<file path="config.mk">
export PLATFORM = asap7
export DESIGN_NAME = time_set_ctrl
export DESIGN_NICKNAME = d
export VERILOG_FILES = /design/src/rtl/time_set_ctrl.sv
export SDC_FILE = /design/constraint.sdc
export NUM_CORES = 1
export LEC_CHECK = 0
export BUFFER_PORTS_ARGS = -buffer_cell BUFx4_ASAP7_75t_R
export CAP_MARGIN = 20
export CORE_MARGIN = 1
export CORE_UTILIZATION = 50
export CORNER = TC
export DETAILED_ROUTE_END_ITERATION = 8
export PLACE_DENSITY_LB_ADDON = 0.15
export SETUP_SLACK_MARGIN = 50.0
export SLEW_MARGIN = 10
export SYNTH_ARGS = -nofsm -noshare
export SYNTH_HDL_FRONTEND = slang
export SYNTH_SLANG_ARGS = --single-unit
</file>
<file path="constraint.sdc">
# times in ps, capacitances in fF
create_clock -name clk -period 1190 [get_ports clk]
set_clock_uncertainty 20 [all_clocks]
set_input_delay 119 -clock clk [delete_from_list [all_inputs] [get_ports clk]]
set_output_delay 119 -clock clk [all_outputs]
set_load 10 [all_outputs]
</file>
<file path="src/rtl/time_set_ctrl.sv">
// time_set_ctrl: button-driven editor for the calendar/time counter.
// Seeds from live time, steps one field at a time, then strobes a load.
module time_set_ctrl #(
    parameter int MAX_DAY     = 30,
    parameter int TIMEOUT_CYC = 500000000
) (
    input  logic       clk,
    input  logic       rst,
    input  logic       btn_mode,
    input  logic       btn_inc,
    input  logic       btn_dec,
    input  logic [7:0] cur_year,
    input  logic [7:0] cur_month,
    input  logic [7:0] cur_day,
    input  logic [7:0] cur_hour,
    input  logic [7:0] cur_minute,
    input  logic [7:0] cur_second,
    output logic [7:0] set_year,
    output logic [7:0] set_month,
    output logic [7:0] set_day,
    output logic [7:0] set_hour,
    output logic [7:0] set_minute,
    output logic [7:0] set_second,
    output logic       set_valid,
    output logic       editing,
    output logic [2:0] field_sel
);

    localparam int CW = $clog2(TIMEOUT_CYC + 1);
    localparam logic [CW-1:0] CNT_LAST = CW'(TIMEOUT_CYC - 1);
    localparam logic [7:0] DAY_MAX = 8'(MAX_DAY);

    localparam logic [2:0] S_IDLE   = 3'd0;
    localparam logic [2:0] S_YEAR   = 3'd1;
    localparam logic [2:0] S_MONTH  = 3'd2;
    localparam logic [2:0] S_DAY    = 3'd3;
    localparam logic [2:0] S_HOUR   = 3'd4;
    localparam logic [2:0] S_MIN    = 3'd5;
    localparam logic [2:0] S_SEC    = 3'd6;
    localparam logic [2:0] S_COMMIT = 3'd7;

    function automatic logic [7:0] wrap_step(
        input logic [7:0] v,
        input logic [7:0] lo,
        input logic [7:0] hi,
        input logic       up
    );
        logic [7:0] r;
        if (up) r = (v >= hi) ? lo : v + 8'd1;
        else    r = (v <= lo) ? hi : v - 8'd1;
        return r;
    endfunction

    function automatic logic [7:0] clamp(
        input logic [7:0] v,
        input logic [7:0] lo,
        input logic [7:0] hi
    );
        return (v < lo || v > hi) ? lo : v;
    endfunction

    // Button bits ordered {mode, inc, dec}
    logic [2:0] s1_q, s1_d;
    logic [2:0] s2_q, s2_d;
    logic [2:0] hist_q, hist_d;
    logic [2:0] ev;
    logic       ev_mode, ev_inc, ev_dec, any_ev;

    logic [2:0]    state_q, state_d;
    logic [CW-1:0] cnt_q, cnt_d;
    logic [7:0]    year_q, year_d;
    logic [7:0]    month_q, month_d;
    logic [7:0]    day_q, day_d;
    logic [7:0]    hour_q, hour_d;
    logic [7:0]    min_q, min_d;
    logic [7:0]    sec_q, sec_d;
    logic          is_edit;
    logic          timeout;

    always_comb begin
        s1_d    = {btn_mode, btn_inc, btn_dec};
        s2_d    = s1_q;
        hist_d  = s2_q;
        ev      = s2_q & ~hist_q;
        ev_mode = ev[2];
        ev_inc  = ev[1];
        ev_dec  = ev[0];
        any_ev  = |ev;
        is_edit = (state_q != S_IDLE) && (state_q != S_COMMIT);
        timeout = is_edit && (cnt_q == CNT_LAST);
    end

    always_comb begin
        state_d = state_q;
        cnt_d   = '0;
        year_d  = year_q;
        month_d = month_q;
        day_d   = day_q;
        hour_d  = hour_q;
        min_d   = min_q;
        sec_d   = sec_q;
        // Timeout overrides any event arriving in the same cycle
        if (timeout) begin
            state_d = S_IDLE;
        end else begin
            unique case (state_q)
                S_IDLE: begin
                    if (ev_mode) begin
                        year_d  = clamp(cur_year, 8'd0, 8'd99);
                        month_d = clamp(cur_month, 8'd1, 8'd12);
                        day_d   = clamp(cur_day, 8'd1, DAY_MAX);
                        hour_d  = clamp(cur_hour, 8'd0, 8'd23);
                        min_d   = clamp(cur_minute, 8'd0, 8'd59);
                        sec_d   = clamp(cur_second, 8'd0, 8'd59);
                        state_d = S_YEAR;
                    end
                end
                S_COMMIT: state_d = S_IDLE;
                default: begin
                    cnt_d = any_ev ? '0 : cnt_q + CW'(1);
                    if (ev_mode) begin
                        state_d = state_q + 3'd1;
                    end else if (ev_inc ^ ev_dec) begin
                        case (state_q)
                            S_YEAR:  year_d  = wrap_step(year_q, 8'd0, 8'd99, ev_inc);
                            S_MONTH: month_d = wrap_step(month_q, 8'd1, 8'd12, ev_inc);
                            S_DAY:   day_d   = wrap_step(day_q, 8'd1, DAY_MAX, ev_inc);
                            S_HOUR:  hour_d  = wrap_step(hour_q, 8'd0, 8'd23, ev_inc);
                            S_MIN:   min_d   = wrap_step(min_q, 8'd0, 8'd59, ev_inc);
                            S_SEC:   sec_d   = wrap_step(sec_q, 8'd0, 8'd59, ev_inc);
                            default: ;
                        endcase
                    end
                end
            endcase
        end
    end

    always_ff @(posedge clk or posedge rst) begin
        if (rst) begin
            s1_q    <= '0;
            s2_q    <= '0;
            hist_q  <= '0;
            state_q <= S_IDLE;
            cnt_q   <= '0;
            year_q  <= 8'd0;
            month_q <= 8'd1;
            day_q   <= 8'd1;
            hour_q  <= 8'd0;
            min_q   <= 8'd0;
            sec_q   <= 8'd0;
        end else begin
            s1_q    <= s1_d;
            s2_q    <= s2_d;
            hist_q  <= hist_d;
            state_q <= state_d;
            cnt_q   <= cnt_d;
            year_q  <= year_d;
            month_q <= month_d;
            day_q   <= day_d;
            hour_q  <= hour_d;
            min_q   <= min_d;
            sec_q   <= sec_d;
        end
    end

    assign set_year   = year_q;
    assign set_month  = month_q;
    assign set_day    = day_q;
    assign set_hour   = hour_q;
    assign set_minute = min_q;
    assign set_second = sec_q;
    assign set_valid  = (state_q == S_COMMIT);
    assign editing    = is_edit;
    assign field_sel  = is_edit ? state_q : 3'd0;

endmodule

</file>
Yosys cells after proc, flatten, opt, wreduce, memory -nomap -nowiden
Cells that the tools add are included.
{"block": "totals", "in_bits": 53, "word_cells": 147, "regBits": 89, "out_inout_bits": 53}
{"block": "op_classes", "addsub": 14, "reduce_logical": 23, "muxes": 62, "bitwise_logic": 5, "n_lt_le_gt_ge": 20, "eq_ne": 12}
{"operator": "two-way mux 8 bit", "n": 48}
{"operator": "one-hot mux 8 bit (2 select lines)", "n": 6}
{"operator": "two-way mux 29 bit", "n": 3}
{"operator": "adder 8 x 1 -> 8 bit (second input constant)", "n": 6}
{"operator": "less-or-equal comparator 8 x 1 -> 1 bit (second input constant)", "n": 6}
{"operator": "subtractor 8 x 1 -> 8 bit (second input constant)", "n": 6}
{"operator": "AND reduction 6 bit", "n": 6}
{"operator": "adder 29 x 1 -> 29 bit (second input constant)", "n": 1}
{"operator": "== test 29 bit (second input constant)", "n": 1}
{"operator": "greater-or-equal comparator 8 x 5 -> 1 bit (second input constant)", "n": 2}
{"operator": "greater-or-equal comparator 8 x 6 -> 1 bit (second input constant)", "n": 2}
{"operator": "> comparator 8 x 5 -> 1 bit (second input constant)", "n": 2}
{"operator": "> comparator 8 x 6 -> 1 bit (second input constant)", "n": 2}
{"operator": "< comparator 8 x 1 -> 1 bit (second input constant)", "n": 2}
{"operator": "nonzero test 2 bit", "n": 7}
{"operator": "== test 3 bit (second input constant)", "n": 4}
{"operator": "two-way mux 3 bit", "n": 4}
{"operator": "greater-or-equal comparator 8 x 4 -> 1 bit (second input constant)", "n": 1}
{"operator": "greater-or-equal comparator 8 x 7 -> 1 bit (second input constant)", "n": 1}
{"operator": "> comparator 8 x 4 -> 1 bit (second input constant)", "n": 1}
{"operator": "> comparator 8 x 7 -> 1 bit (second input constant)", "n": 1}
{"operator": "== test 3 x 2 -> 1 bit (second input constant)", "n": 2}
{"operator": "!= test 3 bit (second input constant)", "n": 2}
{"operator": "one-hot mux 3 bit (2 select lines)", "n": 1}
{"operator": "other kinds (15)", "n": 19}

Depth between registers and ports, before layout
{"block": "depth", "ltp_word": 7, "ltp_mapped": 10, "mapped_depth_nobuf": 6}

Worst setup path before layout
OpenSTA, ideal clock, no wires.
{"block": "synth_path", "path_type": "reg-to-reg", "start": "register state_q[0]", "end": "register day_q[1] (netlist: set_day[1])", "synth_period_minus_slack_ps": 385.3, "path_buffers": 4, "setup_time_ps": 18.8, "arrival_ps": 346.5, "path_slack_ps": 804.7, "path_stages_with_launch": 11, "t_required_ps": 1151.2, "path_cell_list": "DFFASRHQNx1 > BUFx3 > OR2x2 > NOR2x2 > NOR2x2 > AO32x1 > BUFx3 > BUFx3 > BUFx3 > OAI21x1 > OA21x2"}
{"block": "synth_via", "elab_cells_between_ends": 15, "classes_between": "5 x eq/ne; 1 x mux; 2 x bitwise; 7 x reduce/logical"}
{"element": "start: declaration", "line": "69", "source": "logic [2:0] state_q, state_d;"}
{"element": "start signal: assignment", "line": "156", "source": "state_q <= state_d;"}
{"element": "== test 3 bit *"}
{"element": "net set_valid", "line": "24", "source": "output logic set_valid,"}
{"element": "NOT 1 bit (no source line)"}
{"element": "AND reduction 6 bit (no source line)"}
{"element": "end signal: assignment", "line": "160", "source": "day_q <= day_d;"}
{"element": "end: declaration", "line": "73", "source": "logic [7:0] day_q, day_d;"}
Mark *: on every way through the listed nets, which the timed path passes. The rest lies on a longest branch.
A chain may end at the register's enable or synchronous reset.

Final worst setup path
{"block": "layout_path", "start": "register cnt_q[0]", "end": "register hour_q[3] (netlist: set_hour[3])"}
{"block": "layout_via", "elab_chain_cells": 4}
{"element": "start: declaration", "line": "70", "source": "logic [CW-1:0] cnt_q, cnt_d;"}
{"element": "start signal: assignment", "line": "157", "source": "cnt_q <= cnt_d;"}
{"element": "== test 29 bit", "line": "90", "source": "timeout = is_edit && (cnt_q == CNT_LAST);"}
{"element": "logical AND 1 bit", "line": "90"}
{"element": "NOT 1 bit (no source line)"}
{"element": "AND reduction 6 bit (no source line)"}
{"element": "end signal: assignment", "line": "161", "source": "hour_q <= hour_d;"}
{"element": "end: declaration", "line": "74", "source": "logic [7:0] hour_q, hour_d;"}
No other way between the ends.

==> results.sh <==
export IMPL_place_congestion=0.600
export IMPL_m4_wirelength_um=195
export IMPL_synth_warnings=1
export IMPL_synth_compound_area_share_pct=26.0
export IMPL_worst_pin_slew_ps=232
export IMPL_clock_latency_ps=69
export IMPL_maxCapViolations=0
export IMPL_r2r_slack_ps=704
export IMPL_antennaDiodeCount=0
export IMPL_grt_max_degree=54
export IMPL_core_um2=184
export IMPL_synth_area_um2=93.1
export IMPL_dr_pass1_iters=4
export IMPL_cts_tree="done"
export IMPL_overflow=0
export IMPL_nFillCells=1007
export IMPL_h_tree_depth=3
export IMPL_cts_setup_buffers=0
export IMPL_drt_iter0_drc=197
export IMPL_route_detailed_drc=0
export IMPL_dp_cells=954
export IMPL_track_usage_pct=10.1
export IMPL_stdcell_count=970
export IMPL_synthSimpleGateAreaFrac_pct=25.6
export IMPL_power_density_mw_per_mm2=5460
export IMPL_yosysUniqueCellTypes=45
export IMPL_slowest_delay_ps=92
export IMPL_rsz0062_at_grt="false"
export IMPL_rows=50
export IMPL_finalWirelength_mm=2.06
export IMPL_synth_top_cell_area_share_pct=36.2
export IMPL_cts_root_buf="BUFx4"
export IMPL_die_h_um=15.6
export IMPL_utilization_pct=59.8
export IMPL_ys_flop_type="DFFASRHQNx1"
export IMPL_r2r_end="set_hour[3]"
export IMPL_cts_buffers=9
export IMPL_crit_top_cell="NOR2x1"
export IMPL_path_class="reg -> reg"
export IMPL_avgSynthCellArea_um2=0.133
export IMPL_clkTransAtPathRegs_ps=30
export IMPL_ff2ff_path_depth=6
export IMPL_pin_count=106
export IMPL_fmax_ghz=2.06
export IMPL_placed_area_um2=108
export IMPL_status="completed"
export IMPL_wl_per_cell_um=2.12
export IMPL_initial_utilization_pct=50.7
export IMPL_drive_gt1_share_pct=32.9
export IMPL_crit_path_top_delay_cell="AO32x2"
export IMPL_vias=7417
export IMPL_ys_async_sr_fraction_pct=100
export IMPL_hold_path_cell_count=1
export IMPL_synthTopCellsByArea="DFFASRHQNx1, AND3x1, OA21x2"
export IMPL_synth_top_area_cell="DFFASRHQNx1"
export IMPL_finalCriticalPeriod_ps=486
export IMPL_hold_viol=0
export IMPL_synth_comb_area_leader="compound AO/OA/AOI/OAI gates"
export IMPL_cts_sinks=89
export IMPL_syn_inst=700
export IMPL_drv_slew=0
export IMPL_path_cells="OR5x2 > OR2x6 > NOR2x1 > AO32x2 > NOR2x1 > AO22x1"
export IMPL_vias_per_cell=7.65
export IMPL_synth_common_cells="DFFASRHQNx1, INVx1, AND3x1"
export IMPL_timing_rr_start="cnt_q[0]"
export IMPL_design_area_um2=110
export IMPL_finalPower_mw=0.599
export IMPL_die_w_um=15.6
export IMPL_slew_headroom_pct=27.5
export IMPL_synth_xor_area_share_pct=5.17
export IMPL_place_port_buffers=105
export IMPL_hp_class="reg -> reg"
export IMPL_post_cts_resized=0
export IMPL_cts_hold_buf=0
export IMPL_start_kind="flop"
export IMPL_worst_path_max_fanout=42
export IMPL_nets=918
export IMPL_yosysMostFrequentCell="DFFASRHQNx1"
export IMPL_routed_wl_m3_mm=1.02
export IMPL_hp_start="s1_q[1]"
export IMPL_vdd_drop_max_v=0.00133
export IMPL_synth_adder_area_share_pct=0
export IMPL_critPathRequiredTime_ps=1232
export IMPL_grt_pass1_wl_mm=3.27
export IMPL_post_dp_hpwl_mm=1.54
export IMPL_worst_setup_path_end_kind="flop"
export IMPL_drtAntennaViolNets=0
export IMPL_grt_pass1_vias=6679
export IMPL_m2_length_um=774
export IMPL_ys_seq_area_share_pct=36.2
export IMPL_die_area_um2=245
export IMPL_setup_viol=0
export IMPL_p_leak_nw=78.1
export IMPL_finalSetupTns_ps=0
export IMPL_cp_arrival_ps=528
export IMPL_clk_path_buf_depth=2
export IMPL_fin_crit_sh_pct=40.9
export IMPL_synth_seq_cells=89
export IMPL_area_growth_pct=17.9
export IMPL_whs_endpoint="hist_d[1]"
## cell type report
class	count	area [µm²]	share of cell area (%)
Tie cell	89	3.89	3.55
Multi-Input combinational cell	492	52.8	48.1
Timing Repair Buffer	107	10.9	9.92
Sequential cell	89	33.7	30.7
Tap cell	100	2.92	2.66
Clock inverter	7	1.20	1.09
Inverter	77	3.41	3.11
Clock buffer	9	0.919	0.837
## worst max-delay path: cells and delay by family (launching register included)
| kind | cells | cell delay [ps] |
|---|---|---|
| simple gates | 4 | 208 |
| compound gates | 2 | 138 |
| flops | 1 | 80 |
## through the flow
stage,setup WS (ps),hold WS (ps)
finish,704,22.2
global route,696,24.5
CTS,723,22.9
detailed placement,728,28.0
global placement,732,27.2
floorplan,710,26.6
## logic make-up after synthesis
group,Yosys count
buf+inv,118
simple gates,253
flops,89
xor+xnor,30
other cells,1
compound gates,209
## per-layer routing
layer / GRT usage [%] / vias to the layer above / part of all wire, %
M7: 0 / - / 0
M6: 0 / 0 / 0
M5: 2.64 / 0 / 3.0
M4: 2.29 / 69 / 9.5
M3: 20.4 / 516 / 50
M2: 24.2 / 4080 / 38
M1: - / 2752 / -
## state kept, by name (all words and copies together), names as in the netlist
signal      flops
cnt_q          29
set_month       8
set_year        8
hist_q          3
s1_q            3
set_day         8
state_q         3
set_second      8
set_hour        8
hist_d          3
set_minute      8
## power by group
part / internal [mW] / total [mW] / switching (mW)
clock: 0.0177 / 0.0532 / 0.0355
sequential: 0.0996 / 0.145 / 0.0455
combinational: 0.177 / 0.401 / 0.224
## cells in the final DEF (no fill, tap or decap), types with 14 or more instances in the layout
cell	instances
AO32x1	21
AND2x2	39
DFFASRHQNx1	89
BUFx4	114
AOI21x1	16
OAI21x1	30
OR3x1	38
INVx1	75
NAND2x1	25
AO21x1	39
AND4x1	17
OR2x2	14
OA211x2	14
OA21x2	45
XNOR2x2	18
TIEHIx1	89
AND3x1	53
NOR2x1	24
## how the worst max path moves through the flow
stage,from,endpoint,slack (ps),cells after the start
2_1_floorplan,rst,set_day[0],710,1
3_3_place_gp,cnt_q[0],set_month[5],732,6
3_5_place_dp,cnt_q[0],set_month[5],728,6
4_1_cts,cnt_q[0],set_hour[3],723,6
5_1_grt,cnt_q[0],set_hour[3],696,6
6_report,cnt_q[0],set_hour[3],704,6
(Power assumes the default switching activity.)
